$ cat src/rtl/conv1d_layer_par.sv
// Streaming 1-D convolution with run-time loadable taps, P saturating MAC lanes and a buffered valid/ready result port.
// Build option: define RELU_EN to clamp negative lane results to zero before they are buffered.
module conv1d_layer_par #(
    parameter int WIDTH = 8,
    parameter int LENX  = 8,
    parameter int LENF  = 4,
    parameter int P     = 2
) (
    input  logic             clk,
    input  logic             reset,
    input  logic [WIDTH-1:0] s_data_in_f,
    input  logic             s_valid_f,
    output logic             s_ready_f,
    input  logic [WIDTH-1:0] s_data_in_x,
    input  logic             s_valid_x,
    output logic             s_ready_x,
    output logic [WIDTH-1:0] m_data_out_y,
    output logic             m_valid_y,
    input  logic             m_ready_y
);

    localparam int LENY = LENX - LENF + 1;
    localparam int CW   = $clog2(LENX + 1);
    localparam int XW   = $clog2(LENX);
    localparam int FW   = $clog2(LENF);
    localparam int GW   = $clog2(LENY + P + 1);
    localparam int OW   = (P > 1) ? $clog2(P) : 1;

    typedef logic signed [WIDTH-1:0] sdata_t;
    typedef enum logic [2:0] {WAIT, LOAD_F, LOAD_X, COMPUTE, OUT} state_t;

    localparam sdata_t SMAX = {1'b0, {(WIDTH-1){1'b1}}};
    localparam sdata_t SMIN = {1'b1, {(WIDTH-1){1'b0}}};

    function automatic sdata_t sat_mul(input sdata_t a, input sdata_t b);
        logic signed [2*WIDTH-1:0] p;
        p = $signed({{WIDTH{a[WIDTH-1]}}, a}) * $signed({{WIDTH{b[WIDTH-1]}}, b});
        if (p[2*WIDTH-1:WIDTH-1] != {(WIDTH+1){p[2*WIDTH-1]}})
            return p[2*WIDTH-1] ? SMIN : SMAX;
        return p[WIDTH-1:0];
    endfunction

    function automatic sdata_t sat_add(input sdata_t a, input sdata_t b);
        logic signed [WIDTH:0] s;
        s = $signed({a[WIDTH-1], a}) + $signed({b[WIDTH-1], b});
        if (s[WIDTH] != s[WIDTH-1])
            return s[WIDTH] ? SMIN : SMAX;
        return s[WIDTH-1:0];
    endfunction

    state_t        state_q, state_d;
    logic          started_q;
    logic [CW-1:0] cnt_q, cnt_d;
    logic [GW-1:0] g_q, g_d;
    logic [OW-1:0] o_q, o_d, last_o;
    logic          m_valid_q, m_valid_d;
    sdata_t        m_data_q, m_data_d;

    sdata_t f_q [LENF];
    sdata_t x_q [LENX];
    sdata_t fr_q;
    sdata_t xr_q     [P];
    sdata_t acc_q    [P];
    sdata_t buf_q    [P];
    sdata_t lane_sum [P];
    sdata_t lane_res [P];
    logic   lane_ok  [P];
    logic [XW-1:0] x_idx [P];
    logic [FW-1:0] f_idx;

    logic f_fire, x_fire, y_fire;

    assign s_ready_f    = (state_q == LOAD_F);
    assign s_ready_x    = (state_q == LOAD_X);
    assign m_valid_y    = m_valid_q;
    assign m_data_out_y = m_data_q;

    assign f_fire = s_valid_f && s_ready_f;
    assign x_fire = s_valid_x && s_ready_x;
    assign y_fire = m_valid_q && m_ready_y;

    // Lane datapath: operand addresses for the next read, and the accumulate result of the current tap.
    always_comb begin
        f_idx = (int'(cnt_q) < LENF) ? FW'(cnt_q) : '0;
        for (int i = 0; i < P; i++) begin
            lane_ok[i]  = (int'(g_q) + i) < LENY;
            x_idx[i]    = (int'(g_q) + i + int'(cnt_q) < LENX) ? XW'(int'(g_q) + i + int'(cnt_q)) : '0;
            lane_sum[i] = sat_add(acc_q[i], sat_mul(xr_q[i], fr_q));
            lane_res[i] = lane_sum[i];
`ifdef RELU_EN
            if (lane_sum[i][WIDTH-1]) lane_res[i] = '0;
`endif
        end
    end

    always_comb begin
        if (LENY - int'(g_q) >= P) last_o = OW'(P - 1);
        else                       last_o = OW'(LENY - int'(g_q) - 1);
    end

    // NOTE: every signal driven here gets its default first, so no path can infer a latch.
    always_comb begin
        state_d   = state_q;
        cnt_d     = cnt_q;
        g_d       = g_q;
        o_d       = o_q;
        m_valid_d = m_valid_q;
        m_data_d  = m_data_q;
        case (state_q)
            WAIT: begin
                if (started_q) state_d = LOAD_F;
            end
            LOAD_F: begin
                if (f_fire) begin
                    if (cnt_q == CW'(LENF - 1)) begin
                        cnt_d   = '0;
                        state_d = LOAD_X;
                    end else begin
                        cnt_d = cnt_q + CW'(1);
                    end
                end
            end
            LOAD_X: begin
                if (x_fire) begin
                    if (cnt_q == CW'(LENX - 1)) begin
                        cnt_d   = '0;
                        g_d     = '0;
                        state_d = COMPUTE;
                    end else begin
                        cnt_d = cnt_q + CW'(1);
                    end
                end
            end
            COMPUTE: begin
                // Cycle 0 only fetches operands; cycles 1..LENF each fold in one tap.
                if (cnt_q == CW'(LENF)) begin
                    cnt_d     = '0;
                    o_d       = '0;
                    m_valid_d = 1'b1;
                    m_data_d  = lane_res[0];
                    state_d   = OUT;
                end else begin
                    cnt_d = cnt_q + CW'(1);
                end
            end
            OUT: begin
                if (y_fire) begin
                    if (o_q == last_o) begin
                        m_valid_d = 1'b0;
                        g_d       = g_q + GW'(P);
                        state_d   = (int'(g_q) + P < LENY) ? COMPUTE : LOAD_X;
                    end else begin
                        o_d      = o_q + OW'(1);
                        m_data_d = buf_q[o_q + OW'(1)];
                    end
                end
            end
            default: state_d = WAIT;
        endcase
    end

    // NOTE: sequential state uses non-blocking assignments so every register samples pre-edge values.
    always_ff @(posedge clk or negedge reset) begin
        if (!reset) begin
            state_q   <= WAIT;
            started_q <= 1'b0;
            cnt_q     <= '0;
            g_q       <= '0;
            o_q       <= '0;
            m_valid_q <= 1'b0;
            m_data_q  <= '0;
        end else begin
            state_q   <= state_d;
            started_q <= 1'b1;
            cnt_q     <= cnt_d;
            g_q       <= g_d;
            o_q       <= o_d;
            m_valid_q <= m_valid_d;
            m_data_q  <= m_data_d;
        end
    end

    always_ff @(posedge clk or negedge reset) begin
        if (!reset) begin
            fr_q  <= '0;
            xr_q  <= '{default: '0};
            acc_q <= '{default: '0};
            buf_q <= '{default: '0};
        end else if (state_q == COMPUTE) begin
            fr_q <= f_q[f_idx];
            for (int i = 0; i < P; i++) begin
                xr_q[i]  <= x_q[x_idx[i]];
                acc_q[i] <= (cnt_q == '0) ? '0 : lane_sum[i];
                if (cnt_q == CW'(LENF) && lane_ok[i]) buf_q[i] <= lane_res[i];
            end
        end
    end

    // NOTE: tap and sample storage is not reset; the FSM never reads an entry before it has been written.
    always_ff @(posedge clk) begin
        if (f_fire) f_q[FW'(cnt_q)] <= s_data_in_f;
        if (x_fire) x_q[XW'(cnt_q)] <= s_data_in_x;
    end

endmodule

$ cat config.mk
export PLATFORM = ihp-sg13g2
export DESIGN_NAME = conv1d_layer_par
export DESIGN_NICKNAME = d
export VERILOG_FILES = /design/src/rtl/conv1d_layer_par.sv
export SDC_FILE = /design/constraint.sdc
export NUM_CORES = 1
export LEC_CHECK = 0
export BUFFER_PORTS_ARGS = -buffer_cell sg13g2_buf_2
export CAP_MARGIN = 30
export CORE_MARGIN = 17
export CORE_UTILIZATION = 60
export DETAILED_ROUTE_END_ITERATION = 6
export GPL_ROUTABILITY_DRIVEN = 0
export HOLD_SLACK_MARGIN = 0.1
export PLACE_DENSITY = 0.84
export SETUP_SLACK_MARGIN = 0.1
export SYNTH_ARGS = -nofsm -noshare
export SYNTH_HDL_FRONTEND = slang
export SYNTH_SLANG_ARGS = --single-unit
$ cat constraint.sdc
create_clock -name clk -period 12.3 [get_ports clk]
set_clock_uncertainty 0.1 [all_clocks]
set_input_delay 2.46 -clock clk [delete_from_list [all_inputs] [get_ports clk]]
set_output_delay 2.46 -clock clk [all_outputs]
set_load 0.005 [all_outputs]
==> results of run 1 <==
==> cell type report <==
class                           instances  share of cell area
Sequential cell                       172               0.252
Timing Repair Buffer                  201              0.0453
Inverter                               47             0.00770
Clock inverter                         12             0.00195
Tie cell                               97              0.0210
Clock buffer                           49              0.0450
Multi-Input combinational cell       1928               0.627
==> metal layers <==
metal	global-route usage	vias up	share of wire
Metal5	0	-	0.0027
Metal4	0.00882	15	0.067
Metal3	0.158	707	0.39
Metal2	0.297	7841	0.54
Metal1	-	8498	-
==> worst min path at each step <==
stage / end / slack (ns) / cells past startpoint
CTS: buf_q[13] / 0.19 / 2
global placement: buf_q[10] / 0.17 / 2
global route: buf_q[11] / 0.20 / 2
detailed placement: buf_q[13] / 0.18 / 2
floorplan: buf_q[11] / 0.16 / 2
finish: buf_q[13] / 0.19 / 2
==> flip-flops by register name, summed over array words and instances (netlist names) <==
register / cells
o_q: 1
f_q: 32
x_q: 64
acc_q: 16
fr_q: 8
m_data_out_y: 8
started_q: 1
m_valid_y: 1
buf_q: 16
cnt_q: 4
xr_q: 16
g_q: 2
state_q: 3
==> cell families (layout without fill, tap and decap cells) <==
kind of cell              after synthesis  in the layout  synth area share
other                                   1             97          0.000223
and+or+nand+nor                       955            955             0.253
AOI/OAI and AO/OA                     565            565             0.173
muxes                                 185            185             0.118
xor gates and xnor gates              223            223            0.0994
DFF                                   172            172             0.259
buffers and inverters                 338            309            0.0973
==> cell usage in the layout, fill, tap and decap left out, types with 65 or more instances in the layout <==
| master | n |
|---|---|
| sg13g2_xnor2_1 | 155 |
| sg13g2_a21oi_1 | 152 |
| sg13g2_dfrbpq_1 | 172 |
| sg13g2_mux2_1 | 160 |
| sg13g2_tiehi | 97 |
| sg13g2_nor2_1 | 157 |
| sg13g2_a22oi_1 | 65 |
| sg13g2_o21ai_1 | 256 |
| sg13g2_xor2_1 | 68 |
| sg13g2_nand2b_1 | 98 |
| sg13g2_nand2_1 | 299 |
| sg13g2_and2_1 | 66 |
| sg13g2_buf_1 | 170 |
==> metrics by stage <==
step / area (sq um) / cells
detailed placement: 31900 / 2445
CTS: 33500 / 2506
global route: 33500 / 2506
floorplan: 33300 / 2535
finish: 33500 / 2506
global placement: 31900 / 2445
==> critical path: cells and delay by family (launching register included) <==
family          cells  cell delay [ns]
buf+inv             6             0.99
simple gates        6             0.85
xor+xnor            4             0.82
compound gates     11             1.85
flops               1             0.19
mux                 2             0.36
==> impl_summary.txt, run 1 <==
----------------------------------------------------
[Drt]
  Via count of the routed design ... between 15,000 and 20,000
  DRC violation count after routing ... 0
  First-pass iteration count of the detailed router ... 5
  Detailed-route vias per instance ... a little under 7
  Total Wirelength ... between 60 and 70 mm
  Count of antenna-violating nets left after detailed routing ... 0
  WL Metal3 ... 24.5 mm
  Metal4 Routed Length ... 4.16 mm
  Final routed wire length divided by cell count ... between 20 and 25 um
  Starting DRC count in detailed routing ... roughly 1,400
  Wl on Metal2 ... approximately 33 mm

[Clock network]
  H-tree level count ... 5
  Post-cts gate resize count ... 0
  Clock sink count ... roughly 170
  Clock transition time at the flip-flop clock pins of the worst setup and hold paths ... roughly 0.03 ns
  Clk Tree Root Cell ... sg13g2_buf_8
  Insertion delay to the later sink of the worst-skew pair ... around 0.38 ns
  Hold-fix buffers, CTS ... 0
  Max Buffers Root-to-Sink ... 3
  Clock tree from TritonCTS ... built
  Inserted Clock Buffers ... around 50
  Total setup buffers inserted after CTS ... 0

[Timing]
  Number of max-fanout violations in the final report ... 1
  Remaining max-slew budget at the tightest pin ... 0.598
  Max Clock Freq ... 189 MHz
  Setup repair after global routing missed its margin ... false
  Final-report hold violation count ... 0
  Final Critical Period ... approximately 5.3 ns
  Worst Tran Pin Value ... about 1 ns
  Worst hold margin ... roughly 0.19 ns
  Setup violation total in the final timing report ... 0
  Final worst slack ... 7.01 ns
  TNS Setup ... 0 ns
  Max-slew violations ... 0
  Final cycle utilization of the critical path ... 0.430

[Synthesis]
  Fraction of post-synthesis cell area in the top cell type by area ... 0.259
  Number of register bits inferred by synthesis ... roughly 170
  Cell with the most instances after synthesis ... sg13g2_nand2_1
  Total of warnings raised by yosys ... 1
  Top flip-flop cell by instance count after synthesis ... sg13g2_dfrbpq_1
  Post-synthesis instance total ... approximately 2,400
  Leading post-synthesis cells by instance count ... 299 x sg13g2_nand2_1, 256 x sg13g2_o21ai_1, 192 x sg13g2_buf_1
  Cell area after synthesis ... ~0.033 sq mm
  Count of unique library cells instantiated by Yosys ... between 40 and 50
  Synthesized area per cell ... around 13 sq um
  Cell types occupying the most area after synthesis ... sg13g2_dfrbpq_1 26%, sg13g2_mux2_1 8.9%, sg13g2_o21ai_1 7.1%, sg13g2_xnor2_1 6.9%, sg13g2_nand2_1 6.7%
  Post-synthesis sequential area ratio ... 0.259
  Cell taking the most area after synthesis ... sg13g2_dfrbpq_1

[Worst setup path]
  Depth of the worst register-to-register path ... 29
  Library cell contributing the largest single delay on the critical path ... sg13g2_a221oi_1
  Crit path kind ... reg2reg
  Crit Reg-Reg Endpoint ... m_data_out_y[0]
  Max FO, Critical Path ... 8
  Arrival @ worst endpoint ... around 5.4 ns
  Type of destination of the critical path ... flop
  Launching point of the worst reg2reg path ... fr_q[5]
  Cell with the most instances on the worst path ... sg13g2_buf_1
  Worst path required time ... 12.45 ns
  Crit path launch ... fr_q[5]
  Startpoint kind of the worst setup timing path ... flop
  Worst R2R Setup Slack ... between 7 and 8 ns
  Longest individual stage delay on the worst path ... about 0.29 ns
  Capture point of the critical path ... m_data_out_y[0]

[Floorplan]
  Row count ... 61
  Tap Count ... 0
  Die span in x ... 267 um
  Area of the core ... 0.0536 sq mm
  I/O pins ... 32
  Initial standard-cell utilization of the core ... 0.608
  Chip height ... approximately 270 um
  Full die area ... ~0.071 sq mm

[GRT]
  Leftover overflow at the end of global routing ... 0
  Global-route usage over all layers ... 0.112
  Initial antenna violation count ... 0
  Largest net degree at the start of global routing ... 17
  Via count of the first global-routing pass ... 16,200
  First-pass GRT wire length ... 101 mm

[Outcome]
  Run status ... finished with violations
  Violations in the final reports ... fanout limit

[Min path]
  Start point of the worst min-delay path ... buf_q[13]
  Type of the worst min-delay path ... reg2reg

[Placement]
  PortBufs ... 31
  HPWL after detailed placement ... slightly below 50 mm
  Worst-case setup slack after placement ... around 7.1 ns

[Cells and area]
  Fraction of final layout cells with drive strength greater than 1 ... 0.0391
  Fillcell total ... between 2,000 and 3,000
  Synthesis-to-layout area growth ... 2.67%
  # nets final ... around 2,500
  Core occupancy in the finished layout ... 0.624
  # diodes ... 0
  Sequential cell area ... 0.00843 sq mm
  Area of the multi-input gates ... about 0.021 sq mm

[Job]
  Max-capacitance violation count ... 0

----------------------------------------------------
Power of run 1 is not shown: default switching activity piles up to over one toggle a cycle in this logic, so the estimate is an artifact.
==> run 2, diff against run 1 <==
Settings changed: CORE_UTILIZATION 60 to 59, PLACE_DENSITY 0.84 to 0.86.
Clock period 12.3 ns to 4.75 ns, I/O delays scaled along.
==> run 2 against run 1 <==
The run still ends with fanout limit unresolved. Flip-flop and latch count did not move. Core utilization rose by 1.8 points. Count of clock-buffer cells in the layout did not move. Final cell count rose by 5.6%. Fmax rose by 19%. Register-to-register slack got worse by 6.7 ns. Non-clock buffer count rose by 140. Die area rose by 1.5%. First-iteration DRC count rose by 23%. Setup slack got worse by 6.7 ns. Critical endpoint is now acc_q[3]. Highest routed layer unchanged.
==> impl_summary.txt, run 2 (synthesized netlist as in run 1, its figures left out) <==
----------------------------------------------------
[Cells and area]
  Fraction of final layout cells with drive strength greater than 1 ... 0.0794
  Core occupancy in the finished layout ... 0.643
  Registers with the most flip-flops ... x_q x64, f_q x32
  Synthesis-to-layout area growth ... 6.78%
  Number of flip-flops under the largest register name ... 64
  Commonest cells after routing, fill and taps aside ... 298 x sg13g2_nand2_1, 256 x sg13g2_o21ai_1, 238 x sg13g2_buf_1
  Biggest register ... x_q
  Most common cell after layout, fill and taps aside ... sg13g2_nand2_1
  # nets final ... 2,657
  # diodes ... 0

[Drt]
  WL Metal3 ... around 26 mm
  DRC violation count after routing ... 0
  First-pass iteration count of the detailed router ... 5
  Count of antenna-violating nets left after detailed routing ... 0
  Wl on Metal2 ... approximately 35 mm
  Final routed wire length divided by cell count ... ~25 um
  Detailed-route vias per instance ... about 6.9
  Metal4 Routed Length ... 5.69 mm
  Total Wirelength ... 66.7 mm
  Via count of the routed design ... between 15,000 and 20,000
  Starting DRC count in detailed routing ... roughly 1,700

[Timing]
  Max Clock Freq ... around 220 MHz
  Final cycle utilization of the critical path ... 0.936
  TNS Setup ... 0 ns
  Setup violation total in the final timing report ... 0
  Worst Tran Pin Value ... 1.04 ns
  Max-slew violations ... 0
  Remaining max-slew budget at the tightest pin ... 0.586
  Setup repair after global routing missed its margin ... false
  Final Critical Period ... around 4.4 ns
  Number of max-fanout violations in the final report ... 1
  Worst hold margin ... 0.189 ns
  Final-report hold violation count ... 0

[Min path]
  Type of the worst min-delay path ... reg2reg

[Outcome]
  Violations in the final reports ... fanout limit
  Run status ... finished with violations

[Floorplan]
  Row count ... 61
  Initial standard-cell utilization of the core ... 0.602
  Area of the core ... 0.0541 sq mm
  Tap Count ... 0
  Die span in x ... ~270 um
  Full die area ... between 0.07 and 0.08 sq mm
  I/O pins ... 32
  Chip height ... around 270 um

[Clock network]
  Inserted Clock Buffers ... 49
  Clk Tree Root Cell ... sg13g2_buf_8
  Clock tree from TritonCTS ... built
  Clock sink count ... about 170
  Insertion delay to the later sink of the worst-skew pair ... 0.38 ns
  Clock transition time at the flip-flop clock pins of the worst setup and hold paths ... approximately 0.030 ns
  H-tree level count ... 5
  Max Buffers Root-to-Sink ... 3

[GRT]
  Metal3 Use GR ... 0.156
  First-pass GRT wire length ... between 100 and 150 mm
  Largest net degree at the start of global routing ... 17
  Via count of the first global-routing pass ... roughly 16,000
  Metal2 Resource Use GR ... 0.308
  Global routing Metal4 resource utilization ... 0.00781
  Initial antenna violation count ... 0
  Busiest layer in global routing ... Metal2
  Global-route usage over all layers ... 0.114
  Leftover overflow at the end of global routing ... 0

[Worst setup path]
  Type of destination of the critical path ... flop
  Worst path required time ... ~4.9 ns
  Startpoint kind of the worst setup timing path ... flop
  Library cell contributing the largest single delay on the critical path ... sg13g2_dfrbpq_1
  Crit path kind ... reg2reg
  Max FO, Critical Path ... 8
  Arrival @ worst endpoint ... 4.58 ns
  Longest individual stage delay on the worst path ... around 0.29 ns
  Cell with the most instances on the worst path ... sg13g2_xnor2_1

[Placement]
  HPWL after detailed placement ... 49.0 mm
  PortBufs ... 31

[Job]
  Max-capacitance violation count ... 0

----------------------------------------------------
==> run 2: cell types whose count changed in the layout (fill, tap and decap cells not counted), moves of 5 or more <==
cell,delta
sg13g2_a21oi_1,-5
sg13g2_a21oi_2,+5
sg13g2_buf_1,+68
sg13g2_buf_2,+65
sg13g2_buf_4,+7
sg13g2_dfrbpq_1,-12
sg13g2_dfrbpq_2,+12
sg13g2_nor2_1,-5
sg13g2_nor2_2,+5
sg13g2_nor3_1,-5
sg13g2_nor3_2,+5
==> run 2: worst max-delay path: cells and delay by family, from the launching register on <==
family,cells,cell delay [ns]
AOI/OAI and AO/OA,6,0.75
muxes,2,0.36
xor gates and xnor gates,5,0.78
buffers and inverters,7,0.96
and+or+nand+nor,9,1.06
DFF,1,0.29
==> run 2: area by class of cell <==
cell class	count	area, sq um
clock buffer	49	1500
clock inverter	12	65.3
fill	2685	19300
inverter	47	261
multi-input combinational	1928	21100
sequential	172	8450
tie	97	704
timing repair buffer	341	2700
==> run 2: routing by layer <==
metal | share of wire | vias to the layer above
Metal1 | - | 8775
Metal2 | 0.53 | 8344
Metal3 | 0.39 | 999
Metal4 | 0.085 | 14
Metal5 | 0.0021 | -
==> run 2: repair_timing <==
| item | in CTS | in global routing |
|---|---|---|
| resized for setup | 0 | 84 |
| pin swaps | 2 | 86 |
| endpoints found under the setup margin | 5 | 40 |
| setup buffers | 5 | 116 |
| hold buffers | 0 | 0 |
==> run 2: final timing paths <==
kind / from / to / slack (ns) / depth (start not counted)
max: xr_q[1] / acc_q[3] / 0.30 / 29
min: buf_q[10] / buf_q[10] / 0.19 / 2
max reg2reg: xr_q[1] / acc_q[3] / 0.30 / 29
min reg2reg: buf_q[10] / buf_q[10] / 0.19 / 2
max in group asynchronous: reset / xr_q[7] / 2.83 / 5
min in group asynchronous: reset / buf_q[10] / 0.72 / 1
==> run 2: through the flow <==
stage | instances | worst slack, ns | cell area (sq um)
final | 2646 | 0.303 | 34800
after global routing | 2646 | 0.0245 | 34800
after CTS | 2530 | 0.115 | 33600
after detailed placement | 2464 | 0.106 | 32000
after global placement | 2464 | 0.259 | 32000
after floorplan | 2535 | 0.707 | 33300
Power of run 2 is left out for the same reason.
==> run 3, diff against run 2 <==
Settings changed: CORE_UTILIZATION 59 to 41, PLACE_DENSITY 0.86 to 0.65.
==> run 3 against run 2 <==
The flow still finishes with violations (fanout limit). Final area increased by 2.3%. Global-route usage decreased by 3.0 points. Routed wire length decreased by 0.34%. Die area increased by 38%. Core utilization decreased by 19 points. First-iteration DRC count decreased by 43%. Flip-flop and latch count unchanged. Final cell count increased by 0.53%. Fmax decreased by 1.8%. Non-clock buffer count increased by 14. Hold slack got worse by 0.0061 ns.
==> impl_summary.txt, run 3 (synthesized netlist as in run 1, its figures left out) <==
----------------------------------------------------
[Drt]
  Final routed wire length divided by cell count ... roughly 25 um
  DRC violation count after routing ... 0
  Total Wirelength ... 66.5 mm
  Via count of the routed design ... 17,200
  First-pass iteration count of the detailed router ... 5
  Starting DRC count in detailed routing ... around 940
  Count of antenna-violating nets left after detailed routing ... 0
  Detailed-route vias per instance ... 6.47

[Worst setup path]
  Crit path kind ... reg2reg
  Max FO, Critical Path ... 7
  Longest individual stage delay on the worst path ... around 0.27 ns
  Cell with the most instances on the worst path ... sg13g2_a221oi_1
  Crit path launch ... fr_q[6]
  Arrival @ worst endpoint ... approximately 4.6 ns
  Worst R2R Setup Slack ... between 0.2 and 0.25 ns
  Startpoint kind of the worst setup timing path ... flop
  Type of destination of the critical path ... flop
  Gate family responsible for the most delay along the worst path ... compound AO/OA/AOI/OAI gates
  Crit Reg-Reg Endpoint ... m_data_out_y[0]
  Buffering stage count on the worst path with inverters included ... 5
  Library cell contributing the largest single delay on the critical path ... sg13g2_a221oi_1
  Launching point of the worst reg2reg path ... fr_q[6]
  Depth of the worst register-to-register path ... 28
  Worst path required time ... between 4 and 5 ns

[GRT]
  Largest net degree at the start of global routing ... 17
  First-pass GRT wire length ... slightly above 100 mm
  Initial antenna violation count ... 0
  Global-route usage over all layers ... 0.0839
  Leftover overflow at the end of global routing ... 0
  Via count of the first global-routing pass ... 16,400

[Clock network]
  Hold-fix buffers, CTS ... 0
  Max Buffers Root-to-Sink ... 3
  Clk Tree Root Cell ... sg13g2_buf_16
  Inserted Clock Buffers ... approximately 50
  Clock transition time at the flip-flop clock pins of the worst setup and hold paths ... about 0.020 ns
  Clock sink count ... approximately 170
  Insertion delay to the later sink of the worst-skew pair ... 0.29 ns
  H-tree level count ... 5
  Clock tree from TritonCTS ... built

[Floorplan]
  Chip height ... roughly 320 um
  Initial standard-cell utilization of the core ... 0.414
  Full die area ... around 0.10 sq mm
  Row count ... 74
  Die span in x ... about 320 um
  Tap Count ... 0
  Area of the core ... 0.0787 sq mm
  I/O pins ... 32

[Min path]
  Hold Crit Depth ... 2
  Start point of the worst min-delay path ... m_data_out_y[6]
  Type of the worst min-delay path ... reg2reg
  Worst hold endpoint ... m_data_out_y[6]

[Cells and area]
  Number of flip-flops under the largest register name ... 64
  # diodes ... 0
  # nets final ... 2,671
  Fraction of final layout cells with drive strength greater than 1 ... 0.0748
  Biggest register ... x_q
  Registers with the most flip-flops ... x_q x64, f_q x32
  Synthesis-to-layout area growth ... 9.29%
  Commonest cells after routing, fill and taps aside ... 297 x sg13g2_nand2_1, 256 x sg13g2_o21ai_1, 253 x sg13g2_buf_1
  Post-route cell area ... about 0.036 sq mm
  Most common cell after layout, fill and taps aside ... sg13g2_nand2_1

[Timing]
  Final-report hold violation count ... 0
  Worst hold margin ... about 0.18 ns
  TNS Setup ... 0 ns
  Number of max-fanout violations in the final report ... 1
  Max-slew violations ... 0
  Remaining max-slew budget at the tightest pin ... 0.549
  Max Clock Freq ... between 200 and 250 MHz
  Final Critical Period ... around 4.5 ns
  Worst Tran Pin Value ... between 1 and 1.5 ns
  Setup violation total in the final timing report ... 0
  Final cycle utilization of the critical path ... 0.953
  Setup repair after global routing missed its margin ... true

[Placement]
  HPWL after detailed placement ... about 51 mm
  PortBufs ... 31
  Cell area after placement ... between 0.03 and 0.04 sq mm

[Job]
  Max-capacitance violation count ... 0

[Outcome]
  Run status ... finished with violations
  Violations in the final reports ... fanout limit

----------------------------------------------------
run 3: repair_timing:
action                                  CTS  global route
resized for setup                         0            66
pin swaps                                 3            79
endpoints found under the setup margin   10            40
setup buffers                             5           117
run 3: how the worst max path moves through the flow:
stage                            endpoint  slack [ns]  cells past startpoint
after global routing      m_data_out_y[0]       -0.04                     27
after CTS                 m_data_out_y[0]        0.10                     26
after floorplan           m_data_out_y[0]        0.71                     29
final                     m_data_out_y[0]        0.22                     28
after global placement           acc_q[6]        0.25                     26
after detailed placement  m_data_out_y[0]        0.05                     25
run 3: worst register-to-register path: cells and delay by family (launching register included):
family / cells / stage delay [ns]
xor gates and xnor gates: 4 / 0.69
AOI/OAI and AO/OA: 9 / 1.52
DFF: 1 / 0.25
buffers and inverters: 5 / 0.58
and+or+nand+nor: 8 / 0.91
muxes: 2 / 0.35
run 3: through the flow:
stage	worst slack, ns	utilization	std cells
floorplan	0.707	-	2535
global placement	0.247	0.409	2477
detailed placement	0.0546	0.409	2477
CTS	0.103	0.438	2543
global route	-0.0375	0.453	2660
finish	0.221	0.453	2660
run 3: per-layer routing:
| metal | routed length [um] | track usage | part of all wire | vias up |
|---|---|---|---|---|
| Metal4 | 2540 | 0.000813 | 0.038 | 2 |
| Metal2 | 36200 | 0.214 | 0.54 | 7879 |
| Metal5 | 2 | 0 | 0.000030 | - |
| Metal1 | - | - | - | 8812 |
| Metal3 | 27800 | 0.129 | 0.42 | 508 |
run 3: cell type report:
| cell class | instances | area [sq um] |
|---|---|---|
| Timing Repair Buffer | 355 | 2830 |
| Tie cell | 97 | 704 |
| Multi-Input combinational cell | 1928 | 21100 |
| Fill cell | 4768 | 43100 |
| Sequential cell | 172 | 8440 |
| Inverter | 47 | 258 |
| Clock inverter | 12 | 65.3 |
| Clock buffer | 49 | 2220 |
Power of run 3 is left out for the same reason.
